<file path="src/rtl/washer_pkg.sv">
// Shared types and constants for the washer pick/drop sequencer.
package washer_pkg;

  typedef enum logic [2:0] {
    ST_IDLE,
    ST_LOWER,
    ST_ENERGIZE,
    ST_RELEASE,
    ST_RAISE,
    ST_DONE
  } seq_state_t;

  typedef enum logic {
    PATH_PICK,
    PATH_DROP
  } path_t;

  localparam logic SERVO_UP   = 1'b1;
  localparam logic SERVO_DOWN = 1'b0;

  localparam int unsigned DEF_TICK_DIV    = 50000;
  localparam int unsigned DEF_SERVO_TICKS = 500;
  localparam int unsigned DEF_DWELL_TICKS = 200;
  localparam int unsigned DEF_TW          = 16;

  // A phase length of zero would never expire; treat it as one tick.
  function automatic int unsigned eff_ticks(input int unsigned n);
    return (n == 0) ? 1 : n;
  endfunction

endpackage

</file>
<file path="src/rtl/washer_sequencer_if.sv">
// Command/status bundle between station logic (master) and the sequencer (slave).
// Optional abort input when WASHER_SEQ_ABORT_EN is defined.
interface washer_sequencer_if;

  logic start;
  logic cmd_pick;
`ifdef WASHER_SEQ_ABORT_EN
  logic abort;
`endif
  logic controlEM;
  logic controlServo;
  logic busy;
  logic done;
  logic err;
  logic holding;

`ifdef WASHER_SEQ_ABORT_EN
  modport master (output start, cmd_pick, abort,
                  input  controlEM, controlServo, busy, done, err, holding);
  modport slave  (input  start, cmd_pick, abort,
                  output controlEM, controlServo, busy, done, err, holding);
`else
  modport master (output start, cmd_pick,
                  input  controlEM, controlServo, busy, done, err, holding);
  modport slave  (input  start, cmd_pick,
                  output controlEM, controlServo, busy, done, err, holding);
`endif

endinterface

</file>
<file path="src/rtl/washer_tick_timer.sv">
// Prescaler plus phase counter; expired pulses in the last CLK cycle of a
// phase of len ticks, so the FSM leaves on exactly len*TICK_DIV cycles.
module washer_tick_timer #(
  parameter int unsigned TICK_DIV = 4,
  parameter int unsigned TW       = 16
) (
  input  logic          CLK,
  input  logic          RST,
  input  logic          clr,
  input  logic [TW-1:0] len,
  output logic          expired
);

  logic [TW-1:0] r_presc;
  logic [TW-1:0] r_phase;
  logic          w_tick;

  assign w_tick  = (r_presc == TW'(TICK_DIV - 1));
  assign expired = w_tick && (r_phase == (len - TW'(1)));

  // Prescaler wraps at TICK_DIV-1 and advances the phase counter on wrap.
  always_ff @(posedge CLK or posedge RST) begin
    if (RST) begin
      r_presc <= '0;
      r_phase <= '0;
    end else if (clr) begin
      r_presc <= '0;
      r_phase <= '0;
    end else if (w_tick) begin
      r_presc <= '0;
      r_phase <= r_phase + TW'(1);
    end else begin
      r_presc <= r_presc + TW'(1);
    end
  end

endmodule

</file>
<file path="src/rtl/washer_sequencer.sv">
// Timed pick-up / drop-off sequencer driving controlEM and controlServo of
// the washer PWM stage. Optional abort: WASHER_SEQ_ABORT_EN.
module washer_sequencer
  import washer_pkg::*;
#(
  parameter int unsigned TICK_DIV    = DEF_TICK_DIV,
  parameter int unsigned SERVO_TICKS = DEF_SERVO_TICKS,
  parameter int unsigned DWELL_TICKS = DEF_DWELL_TICKS,
  parameter int unsigned TW          = DEF_TW
) (
  input  logic              CLK,
  input  logic              RST,
  washer_sequencer_if.slave bus
);

  localparam logic [TW-1:0] SERVO_LEN = TW'(eff_ticks(SERVO_TICKS));
  localparam logic [TW-1:0] DWELL_LEN = TW'(eff_ticks(DWELL_TICKS));

  seq_state_t    r_state, w_state_next;
  path_t         r_path, w_path_next;
  logic          r_em, w_em_next;
  logic          r_servo, w_servo_next;
  logic          r_busy, w_busy_next;
  logic          r_done, w_done_next;
  logic          r_err, w_err_next;
  logic          r_hold, w_hold_next;
  logic          r_aborted, w_aborted_next;

  logic          w_abort;
  logic          w_expired;
  logic          w_clr;
  logic [TW-1:0] w_len;

`ifdef WASHER_SEQ_ABORT_EN
  assign w_abort = bus.abort;
`else
  assign w_abort = 1'b0;
`endif

  // Arm-motion phases use the servo length, magnet phases the dwell length.
  always_comb begin
    w_len = DWELL_LEN;
    if ((r_state == ST_LOWER) || (r_state == ST_RAISE)) begin
      w_len = SERVO_LEN;
    end
  end

  // Counters restart on every state entry and are held clear while idle.
  assign w_clr = (w_state_next != r_state) || (r_state == ST_IDLE);

  washer_tick_timer #(
    .TICK_DIV (TICK_DIV),
    .TW       (TW)
  ) u_timer (
    .CLK     (CLK),
    .RST     (RST),
    .clr     (w_clr),
    .len     (w_len),
    .expired (w_expired)
  );

  // State and registered outputs.
  always_ff @(posedge CLK or posedge RST) begin
    if (RST) begin
      r_state   <= ST_IDLE;
      r_path    <= PATH_PICK;
      r_em      <= 1'b0;
      r_servo   <= SERVO_UP;
      r_busy    <= 1'b0;
      r_done    <= 1'b0;
      r_err     <= 1'b0;
      r_hold    <= 1'b0;
      r_aborted <= 1'b0;
    end else begin
      r_state   <= w_state_next;
      r_path    <= w_path_next;
      r_em      <= w_em_next;
      r_servo   <= w_servo_next;
      r_busy    <= w_busy_next;
      r_done    <= w_done_next;
      r_err     <= w_err_next;
      r_hold    <= w_hold_next;
      r_aborted <= w_aborted_next;
    end
  end

  // Next state and next output values; outputs reflect the state being entered.
  always_comb begin
    w_state_next   = r_state;
    w_path_next    = r_path;
    w_em_next      = r_em;
    w_servo_next   = r_servo;
    w_busy_next    = r_busy;
    w_done_next    = 1'b0;
    w_err_next     = 1'b0;
    w_hold_next    = r_hold;
    w_aborted_next = r_aborted;

    unique case (r_state)
      ST_IDLE: begin
        w_servo_next = SERVO_UP;
        w_em_next    = r_hold;
        w_busy_next  = 1'b0;
        if (bus.start) begin
          if (bus.cmd_pick && !r_hold) begin
            w_state_next   = ST_LOWER;
            w_path_next    = PATH_PICK;
            w_servo_next   = SERVO_DOWN;
            w_busy_next    = 1'b1;
            w_aborted_next = 1'b0;
          end else if (!bus.cmd_pick && r_hold) begin
            w_state_next   = ST_LOWER;
            w_path_next    = PATH_DROP;
            w_servo_next   = SERVO_DOWN;
            w_busy_next    = 1'b1;
            w_aborted_next = 1'b0;
          end else begin
            w_err_next = 1'b1;
          end
        end
      end

      ST_LOWER: begin
        if (w_abort) begin
          w_state_next   = ST_RAISE;
          w_servo_next   = SERVO_UP;
          w_em_next      = r_hold;
          w_aborted_next = 1'b1;
        end else if (w_expired) begin
          if (r_path == PATH_PICK) begin
            w_state_next = ST_ENERGIZE;
            w_em_next    = 1'b1;
          end else begin
            w_state_next = ST_RELEASE;
            w_em_next    = 1'b0;
          end
        end
      end

      ST_ENERGIZE: begin
        if (w_abort) begin
          w_state_next   = ST_RAISE;
          w_servo_next   = SERVO_UP;
          w_em_next      = r_hold;
          w_aborted_next = 1'b1;
        end else if (w_expired) begin
          w_state_next = ST_RAISE;
          w_servo_next = SERVO_UP;
          w_hold_next  = 1'b1;
        end
      end

      ST_RELEASE: begin
        if (w_abort) begin
          w_state_next   = ST_RAISE;
          w_servo_next   = SERVO_UP;
          w_em_next      = r_hold;
          w_aborted_next = 1'b1;
        end else if (w_expired) begin
          w_state_next = ST_RAISE;
          w_servo_next = SERVO_UP;
          w_hold_next  = 1'b0;
        end
      end

      ST_RAISE: begin
        if (w_expired) begin
          if (r_aborted) begin
            w_state_next   = ST_IDLE;
            w_busy_next    = 1'b0;
            w_err_next     = 1'b1;
            w_em_next      = r_hold;
            w_aborted_next = 1'b0;
          end else begin
            w_state_next = ST_DONE;
            w_done_next  = 1'b1;
          end
        end
      end

      ST_DONE: begin
        w_state_next = ST_IDLE;
        w_busy_next  = 1'b0;
        w_servo_next = SERVO_UP;
        w_em_next    = r_hold;
      end

      default: begin
        w_state_next = ST_IDLE;
      end
    endcase
  end

  assign bus.controlEM    = r_em;
  assign bus.controlServo = r_servo;
  assign bus.busy         = r_busy;
  assign bus.done         = r_done;
  assign bus.err          = r_err;
  assign bus.holding      = r_hold;

endmodule

</file>
<file path="src/flat_wrapper.sv">
// flat-port wrapper written by rule: the top's interface ports become plain ports
module washer_sequencer_flat import washer_pkg::*;
#(
  parameter int unsigned TICK_DIV    = DEF_TICK_DIV,
  parameter int unsigned SERVO_TICKS = DEF_SERVO_TICKS,
  parameter int unsigned DWELL_TICKS = DEF_DWELL_TICKS,
  parameter int unsigned TW          = DEF_TW
)
  (CLK, RST, bus_start, bus_cmd_pick, bus_controlEM, bus_controlServo, bus_busy, bus_done, bus_err, bus_holding);
  washer_sequencer_if bus_i ();
  input  logic CLK;
  input  logic RST;
  input wire logic [$bits(bus_i.start)-1:0] bus_start;
  input wire logic [$bits(bus_i.cmd_pick)-1:0] bus_cmd_pick;
  output wire logic [$bits(bus_i.controlEM)-1:0] bus_controlEM;
  output wire logic [$bits(bus_i.controlServo)-1:0] bus_controlServo;
  output wire logic [$bits(bus_i.busy)-1:0] bus_busy;
  output wire logic [$bits(bus_i.done)-1:0] bus_done;
  output wire logic [$bits(bus_i.err)-1:0] bus_err;
  output wire logic [$bits(bus_i.holding)-1:0] bus_holding;
  assign bus_i.start = bus_start;
  assign bus_i.cmd_pick = bus_cmd_pick;
  assign bus_controlEM = bus_i.controlEM;
  assign bus_controlServo = bus_i.controlServo;
  assign bus_busy = bus_i.busy;
  assign bus_done = bus_i.done;
  assign bus_err = bus_i.err;
  assign bus_holding = bus_i.holding;
  washer_sequencer #(.TICK_DIV(TICK_DIV), .SERVO_TICKS(SERVO_TICKS), .DWELL_TICKS(DWELL_TICKS), .TW(TW)) u_core (.CLK(CLK), .RST(RST), .bus(bus_i));
endmodule
</file>
<file path="config.mk">
export PLATFORM = ihp-sg13g2
export DESIGN_NAME = washer_sequencer_flat
export DESIGN_NICKNAME = d
export VERILOG_FILES = /design/src/rtl/washer_pkg.sv /design/src/rtl/washer_sequencer_if.sv /design/src/rtl/washer_tick_timer.sv /design/src/rtl/washer_sequencer.sv /design/src/flat_wrapper.sv
export SDC_FILE = /design/constraint.sdc
export NUM_CORES = 1
export LEC_CHECK = 0
export BUFFER_PORTS_ARGS = -buffer_cell sg13g2_buf_2
export CORE_ASPECT_RATIO = 1.25
export CORE_MARGIN = 22
export CORE_UTILIZATION = 63
export CTS_BUF_LIST = sg13g2_buf_8
export DETAILED_ROUTE_END_ITERATION = 10
export GPL_TIMING_DRIVEN = 0
export PLACE_DENSITY = 0.83
export SYNTH_ARGS = -nofsm -noshare
export SYNTH_HDL_FRONTEND = slang
export SYNTH_HIERARCHICAL = 1
export SYNTH_SLANG_ARGS = --single-unit
</file>
<file path="constraint.sdc">
create_clock -name CLK -period 3.05 [get_ports CLK]
set_input_delay 0 -clock CLK [delete_from_list [all_inputs] [get_ports CLK]]
set_output_delay 0 -clock CLK [all_outputs]
set_load 0.05 [all_outputs]
</file>
# After elaboration in Yosys (flattened, before gate mapping)
# Index checks and enable logic that the tools add are counted.
# word_totals
ff_bits	43
inputBits	4
out_inout_bits	6
word_cells	98
# classes
addsub	3
n_eq_ne	16
n_mux	45
n_reduce_logical	23
# op_table
op	count
2-to-1 mux 16 bit	4
adder 16 x 1 -> 16 bit (second input constant)	2
2-to-1 mux 1 bit	26
2-to-1 mux 3 bit	7
== test 16 bit	1
== test 16 bit (second input constant)	1
subtractor 16 x 1 -> 16 bit (second input constant)	1
one-hot mux 3 bit (4 select lines)	1
!= test 2 bit (second input constant)	5
2-to-1 mux 9 bit	1
one-hot mux 1 bit (3 select lines)	3
AND reduction 3 bit	3
nonzero test 3 bit	3
AND reduction 4 bit	2
nonzero test 2 bit	4
== test 3 x 2 -> 1 bit (second input constant)	2
== test 3 bit (second input constant)	2
one-hot mux 1 bit (2 select lines)	3
!= test 2 x 1 -> 1 bit (second input constant)	2
OR reduction 2 bit	2
== test 3 x 1 -> 1 bit (second input constant)	1
logical AND 1 bit	3
zero test 3 bit	1
!= test 3 bit	1
4 further kinds	6

# Logic depth before layout (Yosys ltp)
# Gate-level depths: netlist of the first run.
# depth
word_depth	11
ltp_mapped	15
ltp_nobuf	13

# Modules after synthesis
# The synthesis of the first run kept the hierarchy.
# by_module_without_submodules
mod	instances	cells_per_inst	area_each_um2	seq_area_each_um2
washer_tick_timer	1	232	3632.4	1567.6
washer_sequencer	1	62	997.8	489.9

# Worst setup path after synthesis of the first run
# Ideal clock, no wire load.
# synth_path
path_type	flip-flop to flip-flop
from	reg u_core.r_state[2]
to	reg u_core.u_timer.r_presc[14]
setup_time_ns	0.121
arrival_ns	2.466
required_time_ns	2.929
setup_slack_ns	0.463
stages_incl_launch_ff	16
n_path_buf	3
period_less_slack_ns	2.587
path_cell_list	dfrbpq_1 > buf_2 > xor2_1 > nor2b_1 > inv_1 > nor3_1 > a21oi_1 > nor4_1 > a21o_1 > nand4_1 > nor4_1 > nand2b_1 > buf_1 > or2_1 > buf_1 > nor2_1
# synth_via
elab_chain_len	11
word_cells_on_any_way	21
classes_between	1 x add/sub; 6 x eq/ne; 9 x mux; 5 x reduce/logical
# synth_lines
element	line_no	rtl
start, declared	washer_sequencer.sv:19	seq_state_t r_state, w_state_next;
start signal, assigned	washer_sequencer.sv:75	r_state <= w_state_next;
== test 3 x 1 -> 1 bit / == test 3 bit (equally long branches)	washer_sequencer.sv:43	if ((r_state == ST_LOWER) || (r_state == ST_RAISE)) begin
logical OR 1 bit (*)	washer_sequencer.sv:43	
2-to-1 mux 9 bit (*)	washer_sequencer.sv:43	
named net u_core.w_len[2]	washer_sequencer.sv:32	logic [TW-1:0] w_len;
subtractor 16 x 1 -> 16 bit (*)	washer_tick_timer.sv:19	assign expired = w_tick && (r_phase == (len - TW'(1)));
== test 16 bit (*)	washer_tick_timer.sv:19	
logical AND 1 bit (*)	washer_tick_timer.sv:19	
named net u_core.w_expired	washer_sequencer.sv:30	logic w_expired;
2-to-1 mux 3 bit (on tied branches)	-	
one-hot mux 3 bit (4 select lines) (*)	washer_sequencer.sv:99	unique case (r_state)
!= test 3 bit (*)	washer_sequencer.sv:49	assign w_clr = (w_state_next != r_state) || (r_state == ST_IDLE);
logical OR 1 bit (*)	washer_sequencer.sv:49	
named net u_core.w_clr	washer_sequencer.sv:31	logic w_clr;
2-to-1 mux 16 bit (*)	washer_tick_timer.sv:26	end else if (clr) begin
end signal, assigned	washer_tick_timer.sv:33	r_presc <= r_presc + TW'(1);
end, declared	washer_tick_timer.sv:14	logic [TW-1:0] r_presc;
# Mark *: on every way through the listed nets, which the timed path passes. The rest lies on a longest branch.
# A chain may end at the register's enable or synchronous reset.

# Worst setup path after layout of the first run
# layout_path
from	reg u_core.r_state[2]
to	reg u_core.u_timer.r_presc[5]
# The elaborated chain is that of the path after synthesis.

==> results.py, run 1 <==
metrics = {
    "placement": {
        "numPortBuffers": 9,
        "hpwl_microns": 5390,
        "place.gp.congestion": 0.487,
    },
    "setup_path": {
        "rrSetupSlack_ps": 270,
        "required_ps": 3100,
        "worstPathArrival_ps": 2830,
        "start_kind": "flop",
        "criticalPathCategory": "flop to flop",
        "cp_max_fo": 8,
        "worst_setup_path_end_kind": "flop",
    },
    "floorplanning": {
        "rows": 25,
        "ios": 10,
        "initial_core_util_pct": 64.2,
        "core-area_sq_um": 7210,
        "die_area_sq_um": 16900,
        "die_x_microns": 121,
        "chipHeight_microns": 140,
        "tapCellCount": 0,
    },
    "clock_network": {
        "clkSinkCount": 42,
        "h-tree-depth": 3,
        "cts-root-buf": "buf_8",
        "numCtsBuffers": 9,
        "cts.path.max_buffers": 2,
        "clk_latency_ps": 170,
        "cts_tree": "built",
        "cts.clk_slew.worst_paths_ps": 30,
    },
    "yosys": {
        "synth.top_cell.area_share_pct": 44.4,
        "yosys-top-cells-area": "dfrbpq_1 (44%), xor2_1 (8.5%), nor2_1 (7.2%)",
        "synth_ff_type": "dfrbpq_1",
        "syn_inst": 294,
        "synth_top_area_cell": "dfrbpq_1",
        "synth_warnings": 5,
        "synth.distinct_cells": 33,
        "synth.cell_area_sq_um": 4630,
        "yosysSeqAreaShare_pct": 44.4,
        "syn_area_per_cell_sq_um": 15.7,
        "synth_seq_cells": 42,
    },
    "global_routing": {
        "gr-total-overflow": 0,
        "grt_usage_pct": 6.25,
        "grt_busiest_layer": "Metal2",
        "grtUsagemetal2_pct": 17.5,
        "grt_use_metal3_pct": 8.36,
        "grt_pass1_wl_microns": 11700,
        "antenna_found_initial": 0,
        "grtUsagemetal4_pct": 0.197,
        "grt_max_degree": 9,
        "grt_pass1_vias": 1998,
    },
    "drt": {
        "drt.antenna.violating_nets": 0,
        "vias": 2074,
        "first_iter_violations": 129,
        "drc_errors": 0,
        "first_pass_iters": 4,
        "via_per_inst": 5.71,
        "wl_per_cell_microns": 19.7,
        "wl_microns": 7160,
    },
    "timing": {
        "finalSetupViolations": 0,
        "rsz0062_at_grt": "false",
        "slew_violations": 0,
        "worst_pin_slew_ps": 342,
        "drv_fanout": 0,
        "fin_skew_ps": 2.60,
        "fin_crit_sh_pct": 91.2,
        "hold_viol": 0,
        "fmax_mhz": 359,
        "max_slew_margin_pct": 86.4,
        "fin_setup_tns_ps": 0,
        "timing.final.crit_period_ps": 2780,
    },
    "layout": {
        "fill_cells": 336,
        "drive_gt1_share_pct": 7.44,
        "final_common_cell": "nor2_1",
        "multi_input_area_sq_um": 2380,
        "seq_area_sq_um": 2060,
        "final_cell_mix": "nor2_1 (46), dfrbpq_1 (42), tielo (29)",
        "largestRegisters": "u_core/u_timer/r_phase (16), u_core/u_timer/r_presc (16), u_core/r_state (3)",
        "layout.nets": 363,
        "antenna_cells": 0,
        "syn2layout_area_growth_pct": 14.3,
    },
    "pwr": {
        "ir_drop_mv": 1.96,
        "finalPower_mw": 1.36,
        "p_leak_nw": 144,
        "p_per_area_nw_per_um2": 257,
    },
    "run_status": {
        "status": "finished clean",
    },
    "hold_path": {
        "hold_class": "input port to flop",
    },
    "flow_run": {
        "drv_cap": 0,
    },
}
[layer usage]
metal	vias to the layer above	wire (microns)
Metal1	1126	-
Metal2	905	4330
Metal3	43	2660
Metal4	0	163
Metal5	-	0
[path summary, 6_finish.rpt]
kind,from,endpoint,depth (start not counted)
worst max-delay path,u_core/r_state[2]$_DFF_PP0_,u_core/u_timer/r_presc[5]$_DFF_PP0_,17
worst min-delay path,bus_start,u_core/bus.err$_DFF_PP0_,3
worst max register to register,u_core/r_state[2]$_DFF_PP0_,u_core/u_timer/r_presc[5]$_DFF_PP0_,17
worst min register to register,u_core/bus.busy$_DFFE_PP0P_,u_core/bus.busy$_DFFE_PP0P_,2
max in group asynchronous,RST,u_core/u_timer/r_presc[3]$_DFF_PP0_,4
min in group asynchronous,RST,u_core/r_path$_DFFE_PP0P_,2
[stage by stage]
stage / instances / worst slack (ps) / util (%) / area [sq um] / hold slack [ps]
after floorplan: 325 / 463 / - / 4860 / 116
after global placement: 334 / -187 / 68.5 / 4940 / 187
after detailed placement: 347 / -173 / 69.8 / 5030 / 206
after CTS: 362 / 28.4 / 73.3 / 5290 / 27.7
after global routing: 363 / 12.2 / 73.4 / 5290 / 26.1
final: 363 / 268 / 73.4 / 5290 / 37.3
[cell usage after synthesis (2+ instances only)]
master / n
xnor2_1: 21
inv_1: 17
dfrbpq_1: 42
a21o_1: 4
o21ai_1: 8
and4_1: 3
buf_1: 4
or4_1: 3
nor3_2: 2
nor3_1: 10
and2_1: 2
nand3_1: 18
nor4_1: 8
a22oi_1: 3
a21oi_1: 9
nand2_1: 19
nor2_1: 46
and3_1: 5
nand4_1: 9
or2_1: 4
xor2_1: 27
nand2b_1: 5
nor2b_1: 9
mux2_1: 4
nand3b_1: 3
buf_8: 2
[kinds of logic after synthesis]
logic type             count (synthesis)  synth area share, %
AO/OA/AOI/OAI                         24                 5.13
XOR/XNOR                              48                 15.0
buffers and inverters                 25                 4.15
flip-flops                            42                 44.4
multiplexers                           4                 1.57
other                                  2                0.313
AND/OR/NAND/NOR                      149                 29.4
[where the power goes]
group | internal [mW] | total, mW | switching (mW)
registers | 0.810 | 0.837 | 0.0264
logic | 0.0639 | 0.159 | 0.0951
clock network | 0.222 | 0.367 | 0.144
total | 1.10 | 1.36 | 0.266
[cell type report]
cell class	instances	share of cell area [%]
Timing Repair Buffer	23	3.46
Sequential cell	42	38.9
Clock buffer	9	4.01
Multi-Input combinational cell	225	44.9
Clock inverter	6	0.617
Buffer	8	1.88
Inverter	17	1.75
Tie cell	33	4.52
[critical path, stage by stage, from the launching register on]
cell,delay (ps)
dfrbpq_1,170
buf_2,120
xor2_1,140
nor2b_1,170
buf_1,200
inv_1,150
nor3_1,150
a21oi_1,120
nor4_1,170
a21o_1,110
nand4_1,140
nor4_2,220
nand2b_1,120
buf_1,80
buf_1,160
buf_1,150
buf_1,190
nor2_1,80
[timing repair]
item                                    CTS  global route
pin swaps                                 0             1
hold buffers                              0             0
endpoints found under the setup margin   23            22
setup buffers                             0             1
gates resized for setup                   1             0
gates cloned                              0             0
(Power assumes the default switching activity.)
==> run 2, diff against run 1 <==
--- a/config.mk
+++ b/config.mk
@@ -8,11 +8,11 @@
 export BUFFER_PORTS_ARGS = -buffer_cell sg13g2_buf_2
 export CORE_ASPECT_RATIO = 1.25
 export CORE_MARGIN = 22
-export CORE_UTILIZATION = 63
+export CORE_UTILIZATION = 60
 export CTS_BUF_LIST = sg13g2_buf_8
 export DETAILED_ROUTE_END_ITERATION = 10
 export GPL_TIMING_DRIVEN = 0
-export PLACE_DENSITY = 0.83
+export PLACE_DENSITY = 0.8
 export SYNTH_ARGS = -nofsm -noshare
 export SYNTH_HDL_FRONTEND = slang
 export SYNTH_HIERARCHICAL = 1
==> results.py, run 2 (same netlist as run 1, synthesis figures left out) <==
metrics = {
    "layout": {
        "final_area_sq_um": 5300,
        "final_cell_mix": "nor2_1 (46), dfrbpq_1 (42), tielo (29)",
        "final_common_cell": "nor2_1",
        "fill_cells": 349,
        "utilization_pct": 71.7,
        "drive_gt1_share_pct": 8.26,
        "largestRegisters": "u_core/u_timer/r_phase (16), u_core/u_timer/r_presc (16), u_core/r_state (3)",
        "antenna_cells": 0,
        "layout.nets": 363,
        "fin_cells": 363,
        "syn2layout_area_growth_pct": 14.5,
    },
    "global_routing": {
        "gr-total-overflow": 0,
        "grt_pass1_wl_microns": 11100,
        "grt_pass1_vias": 1910,
        "grt_usage_pct": 5.65,
        "grt_max_degree": 9,
        "antenna_found_initial": 0,
    },
    "clock_network": {
        "h-tree-depth": 3,
        "cts-root-buf": "buf_8",
        "clkSinkCount": 42,
        "clk_latency_ps": 170,
        "holdBufCountCts": 0,
        "cts_tree": "built",
        "cts.path.max_buffers": 2,
        "cts.clk_slew.worst_paths_ps": 30,
        "numCtsBuffers": 9,
    },
    "floorplanning": {
        "die_area_sq_um": 17400,
        "ios": 10,
        "tapCellCount": 0,
        "die_x_microns": 123,
        "initial_core_util_pct": 62.6,
        "chipHeight_microns": 142,
        "core-area_sq_um": 7390,
        "rows": 25,
    },
    "timing": {
        "whs_ps": 24.8,
        "slew_violations": 0,
        "finalSetupViolations": 0,
        "drv_fanout": 0,
        "worst_pin_slew_ps": 302,
        "max_slew_margin_pct": 88.0,
        "fin_skew_ps": 2.69,
        "rsz0062_at_grt": "false",
        "hold_viol": 0,
        "fmax_mhz": 366,
        "timing.final.crit_period_ps": 2730,
        "setup_ws_ps": 318,
        "fin_crit_sh_pct": 89.6,
    },
    "hold_path": {
        "hold_class": "input port to flop",
    },
    "drt": {
        "wl_metal2_microns": 3750,
        "first_pass_iters": 4,
        "drc_errors": 0,
        "vias": 2050,
        "drt.antenna.violating_nets": 0,
        "first_iter_violations": 117,
        "wl_per_cell_microns": 18.7,
        "via_per_inst": 5.65,
        "wl_metal4_microns": 416,
        "wl_microns": 6780,
        "wl_metal3_microns": 2610,
    },
    "pwr": {
        "p_clk_share_pct": 26.7,
        "p_comb_share_pct": 11.8,
        "intPower_mw": 1.10,
        "p_per_area_nw_per_um2": 256,
        "p_leak_nw": 157,
        "swShare_pct": 19.0,
        "seq_power_share_pct": 61.6,
        "p_switching_mw": 0.258,
        "ir_drop_mv": 3.09,
    },
    "setup_path": {
        "cp_max_fo": 8,
        "start_kind": "flop",
        "worstPathArrival_ps": 2780,
        "required_ps": 3100,
        "worst_setup_path_end_kind": "flop",
        "criticalPathCategory": "flop to flop",
    },
    "placement": {
        "dp.cells": 347,
        "dp_slack_ps": -294,
        "hpwl_microns": 5240,
        "numPortBuffers": 9,
        "placed_cell_area_sq_um": 5030,
        "place.gp.congestion": 0.483,
    },
    "run_status": {
        "status": "finished clean",
    },
    "flow_run": {
        "drv_cap": 0,
    },
}
[run 2: changes by cell type in the layout (fill, tap and decap cells not counted)]
cell | previous run | this run
buf_1 | 18 | 15
buf_2 | 10 | 13
[run 2: stage by stage]
step	power, mW	setup TNS (ps)
floorplan	0.957	0
global placement	0.989	-5270
detailed placement	1.00	-5890
CTS	1.36	0
global route	1.41	0
finish	1.36	0
[run 2: final timing paths]
kind                            slack (ps)                   startpoint                                   end  cells past startpoint
worst min-delay path                    20                    bus_start              u_core/bus.err$_DFF_PP0_                      3
worst min register to register         300  u_core/bus.busy$_DFFE_PP0P_           u_core/bus.busy$_DFFE_PP0P_                      2
min in group asynchronous               80                          RST           u_core/r_state[1]$_DFF_PP0_                      2
worst max register to register         320  u_core/r_state[0]$_DFF_PP0_   u_core/u_timer/r_presc[1]$_DFF_PP0_                     17
max in group asynchronous             2320                          RST  u_core/u_timer/r_presc[10]$_DFF_PP0_                      5
worst max-delay path                   320  u_core/r_state[0]$_DFF_PP0_   u_core/u_timer/r_presc[1]$_DFF_PP0_                     17
[run 2: routing by layer]
| layer | track usage, % | share of wire (%) |
|---|---|---|
| Metal2 | 16.9 | 55 |
| Metal3 | 7.03 | 39 |
| Metal4 | 0.223 | 6.1 |
| Metal5 | 0 | 0 |
[run 2: power groups by stage]
| stage | clock network (mW) | logic (mW) | registers, mW |
|---|---|---|---|
| floorplan | 0 | 0.112 | 0.846 |
| global placement | 0 | 0.147 | 0.841 |
| detailed placement | 0 | 0.157 | 0.842 |
| CTS | 0.369 | 0.159 | 0.835 |
| global route | 0.391 | 0.179 | 0.840 |
| finish | 0.362 | 0.159 | 0.835 |
[run 2: layout make-up]
class	count	area [sq um]	area share, %
clock buffers	9	212	4.01
repair buffers	23	189	3.56
flip-flops and latches	42	2060	38.8
clock inverters	6	32.7	0.616
plain buffers	8	99.8	1.88
inverters	17	92.5	1.75
tie cells	33	240	4.52
multi-input cells	225	2380	44.8
[run 2: timing repair]
| item | 4_1_cts | 5_1_grt |
|---|---|---|
| pin swaps | 1 | 0 |
| endpoints found under the setup margin | 26 | 22 |
| resized for setup | 1 | 3 |
| setup buffers | 1 | 0 |
[run 2: worst max-delay path: stages (launching register included)]
cell      delay (ps)
dfrbpq_1         260
xor2_1           180
nor2b_1          140
buf_2            140
buf_2            140
inv_1            110
nor3_1           150
a21oi_1          110
nor4_1           170
a21o_1           120
nand4_1          160
nor4_2           210
nand2b_1         110
buf_1             80
buf_1            160
buf_1            130
buf_1            180
nor2_1            80
==> run 3, diff against run 2 <==
--- a/config.mk
+++ b/config.mk
@@ -6,7 +6,6 @@
 export NUM_CORES = 1
 export LEC_CHECK = 0
 export BUFFER_PORTS_ARGS = -buffer_cell sg13g2_buf_2
-export CORE_ASPECT_RATIO = 1.25
 export CORE_MARGIN = 22
 export CORE_UTILIZATION = 60
 export CTS_BUF_LIST = sg13g2_buf_8
==> results.py, run 3 (same netlist as run 1, synthesis figures left out) <==
metrics = {
    "layout": {
        "final_common_cell": "nor2_1",
        "final_cell_mix": "nor2_1 (46), dfrbpq_1 (42), tielo (29)",
        "fill_cells": 354,
        "layout.nets": 364,
        "drive_gt1_share_pct": 7.42,
        "utilization_pct": 69.8,
        "multi_input_area_sq_um": 2380,
        "seq_area_sq_um": 2060,
        "antenna_cells": 0,
        "largestRegisters": "u_core/u_timer/r_phase (16), u_core/u_timer/r_presc (16), u_core/r_state (3)",
        "syn2layout_area_growth_pct": 14.5,
    },
    "setup_path": {
        "slowest_delay_ps": 260,
        "required_ps": 3100,
        "cp_top_family": "buffers and inverters",
        "worst_setup_path_end_kind": "flop",
        "rrSetupSlack_ps": 290,
        "cp.buffers_inverters": 7,
        "critPathSlowestCell": "dfrbpq_1",
        "cp_common_cell": "buf_1",
        "r2r-start": "u_core/r_state[0]$_DFF_PP0_",
        "worstPathArrival_ps": 2810,
        "crit_chain": "xor2_1, nor2b_1, buf_1, buf_1, inv_1, nor3_1, a21oi_1, nor4_1, a21o_1, nand4_1, nor4_2, nand2b_1, buf_1, buf_1, buf_1, buf_1, nor2_1",
        "criticalPathCategory": "flop to flop",
        "reg2reg_to": "u_core/u_timer/r_presc[1]$_DFF_PP0_",
        "start_kind": "flop",
        "reg2reg_depth": 17,
        "cp-startpoint": "u_core/r_state[0]$_DFF_PP0_",
        "cp_max_fo": 8,
    },
    "drt": {
        "wl_metal4_microns": 228,
        "wl_metal3_microns": 2720,
        "drc_errors": 0,
        "wl_per_cell_microns": 18.4,
        "drt.antenna.violating_nets": 0,
        "first_pass_iters": 4,
        "wl_metal2_microns": 3750,
        "vias": 2050,
        "first_iter_violations": 128,
        "wl_microns": 6700,
        "via_per_inst": 5.63,
    },
    "placement": {
        "dp_slack_ps": -166,
        "hpwl_microns": 5120,
        "numPortBuffers": 9,
        "place.gp.congestion": 0.471,
    },
    "global_routing": {
        "grt_usage_pct": 5.53,
        "grt_max_degree": 9,
        "grt_pass1_wl_microns": 11200,
        "antenna_found_initial": 0,
        "grt_pass1_vias": 2035,
        "gr-total-overflow": 0,
    },
    "timing": {
        "drv_fanout": 0,
        "hold_viol": 0,
        "finalSetupViolations": 0,
        "fmax_mhz": 362,
        "fin_setup_tns_ps": 0,
        "fin_crit_sh_pct": 90.6,
        "fin_skew_ps": 3.78,
        "worst_pin_slew_ps": 302,
        "timing.final.crit_period_ps": 2760,
        "setup_ws_ps": 287,
        "slew_violations": 0,
        "rsz0062_at_grt": "false",
        "max_slew_margin_pct": 88.0,
    },
    "flow_run": {
        "drv_cap": 0,
    },
    "run_status": {
        "status": "finished clean",
    },
    "clock_network": {
        "cts_tree": "built",
        "cts.path.max_buffers": 2,
        "clkSinkCount": 42,
        "clk_latency_ps": 170,
        "h-tree-depth": 3,
        "cts-root-buf": "buf_8",
        "cts.clk_slew.worst_paths_ps": 30,
        "numCtsBuffers": 9,
    },
    "hold_path": {
        "hold_class": "input port to flop",
        "min_path_cells": 3,
        "min_to": "u_core/bus.err$_DFF_PP0_",
        "min-delay-start": "bus_start",
    },
    "floorplanning": {
        "chipHeight_microns": 132,
        "rows": 23,
        "initial_core_util_pct": 61.0,
        "die_area_sq_um": 17400,
        "ios": 10,
        "die_x_microns": 132,
        "tapCellCount": 0,
        "core-area_sq_um": 7600,
    },
    "pwr": {
        "p_per_area_nw_per_um2": 258,
        "p_leak_nw": 172,
        "ir_drop_mv": 5.05,
    },
}
## run 3: cell types whose count changed in the layout (fill, tap and decap cells not counted), sizes merged
cell / delta
buf: +1
## run 3: report_power, final
part / switching (mW) / internal, mW
clock: 0.145 / 0.223
sequential: 0.0272 / 0.810
combinational: 0.0958 / 0.0645
total: 0.268 / 1.10
## run 3: how the worst max path moves through the flow
stage | to | slack [ps] | depth (start not counted)
floorplan | u_core/u_timer/r_presc[14]$_DFF_PP0_ | 460 | 15
global placement | u_core/u_timer/r_presc[7]$_DFF_PP0_ | -190 | 13
detailed placement | u_core/u_timer/r_presc[3]$_DFF_PP0_ | -170 | 18
CTS | u_core/u_timer/r_presc[1]$_DFF_PP0_ | 90 | 18
global route | u_core/u_timer/r_presc[5]$_DFF_PP0_ | 30 | 18
finish | u_core/u_timer/r_presc[1]$_DFF_PP0_ | 290 | 17
## run 3: final cells by class
cell class                      count  area share (%)
Sequential cell                    42            38.8
Clock inverter                      6           0.616
Multi-Input combinational cell    225            44.8
Inverter                           17            1.75
Timing Repair Buffer               24            3.59
Buffer                              8            1.88
Tie cell                           33            4.52
Clock buffer                        9            4.00
## run 3: stage by stage
step / total power, mW / hold WS, ps / std cells / area, sq um
final: 1.37 / 9.41 / 364 / 5300
after global routing: 1.41 / 9.56 / 364 / 5300
after CTS: 1.37 / 3.51 / 363 / 5290
after detailed placement: 1.00 / 187 / 348 / 5040
after global placement: 0.988 / 187 / 334 / 4940
after floorplan: 0.957 / 116 / 325 / 4860
## run 3: timing repair
item	in CTS	in global routing
pin swaps	0	1
gates resized for setup	1	0
setup buffers	0	1
hold buffers	0	0
endpoints found under the setup margin	22	22
## run 3: layer usage
metal	GRT usage, %	up-vias	share of wire, %
Metal1	-	1120	-
Metal2	14.8	876	56
Metal3	8.10	54	41
Metal4	0.108	0	3.4
Metal5	0	-	0
## run 3: worst register-to-register path: cells and delay by family (launching register included)
kind	cells	stage delay, ps
AOI/OAI and AO/OA	2	220
and+or+nand+nor	7	980
xor gates and xnor gates	1	160
DFF	1	260
buffers and inverters	7	1030
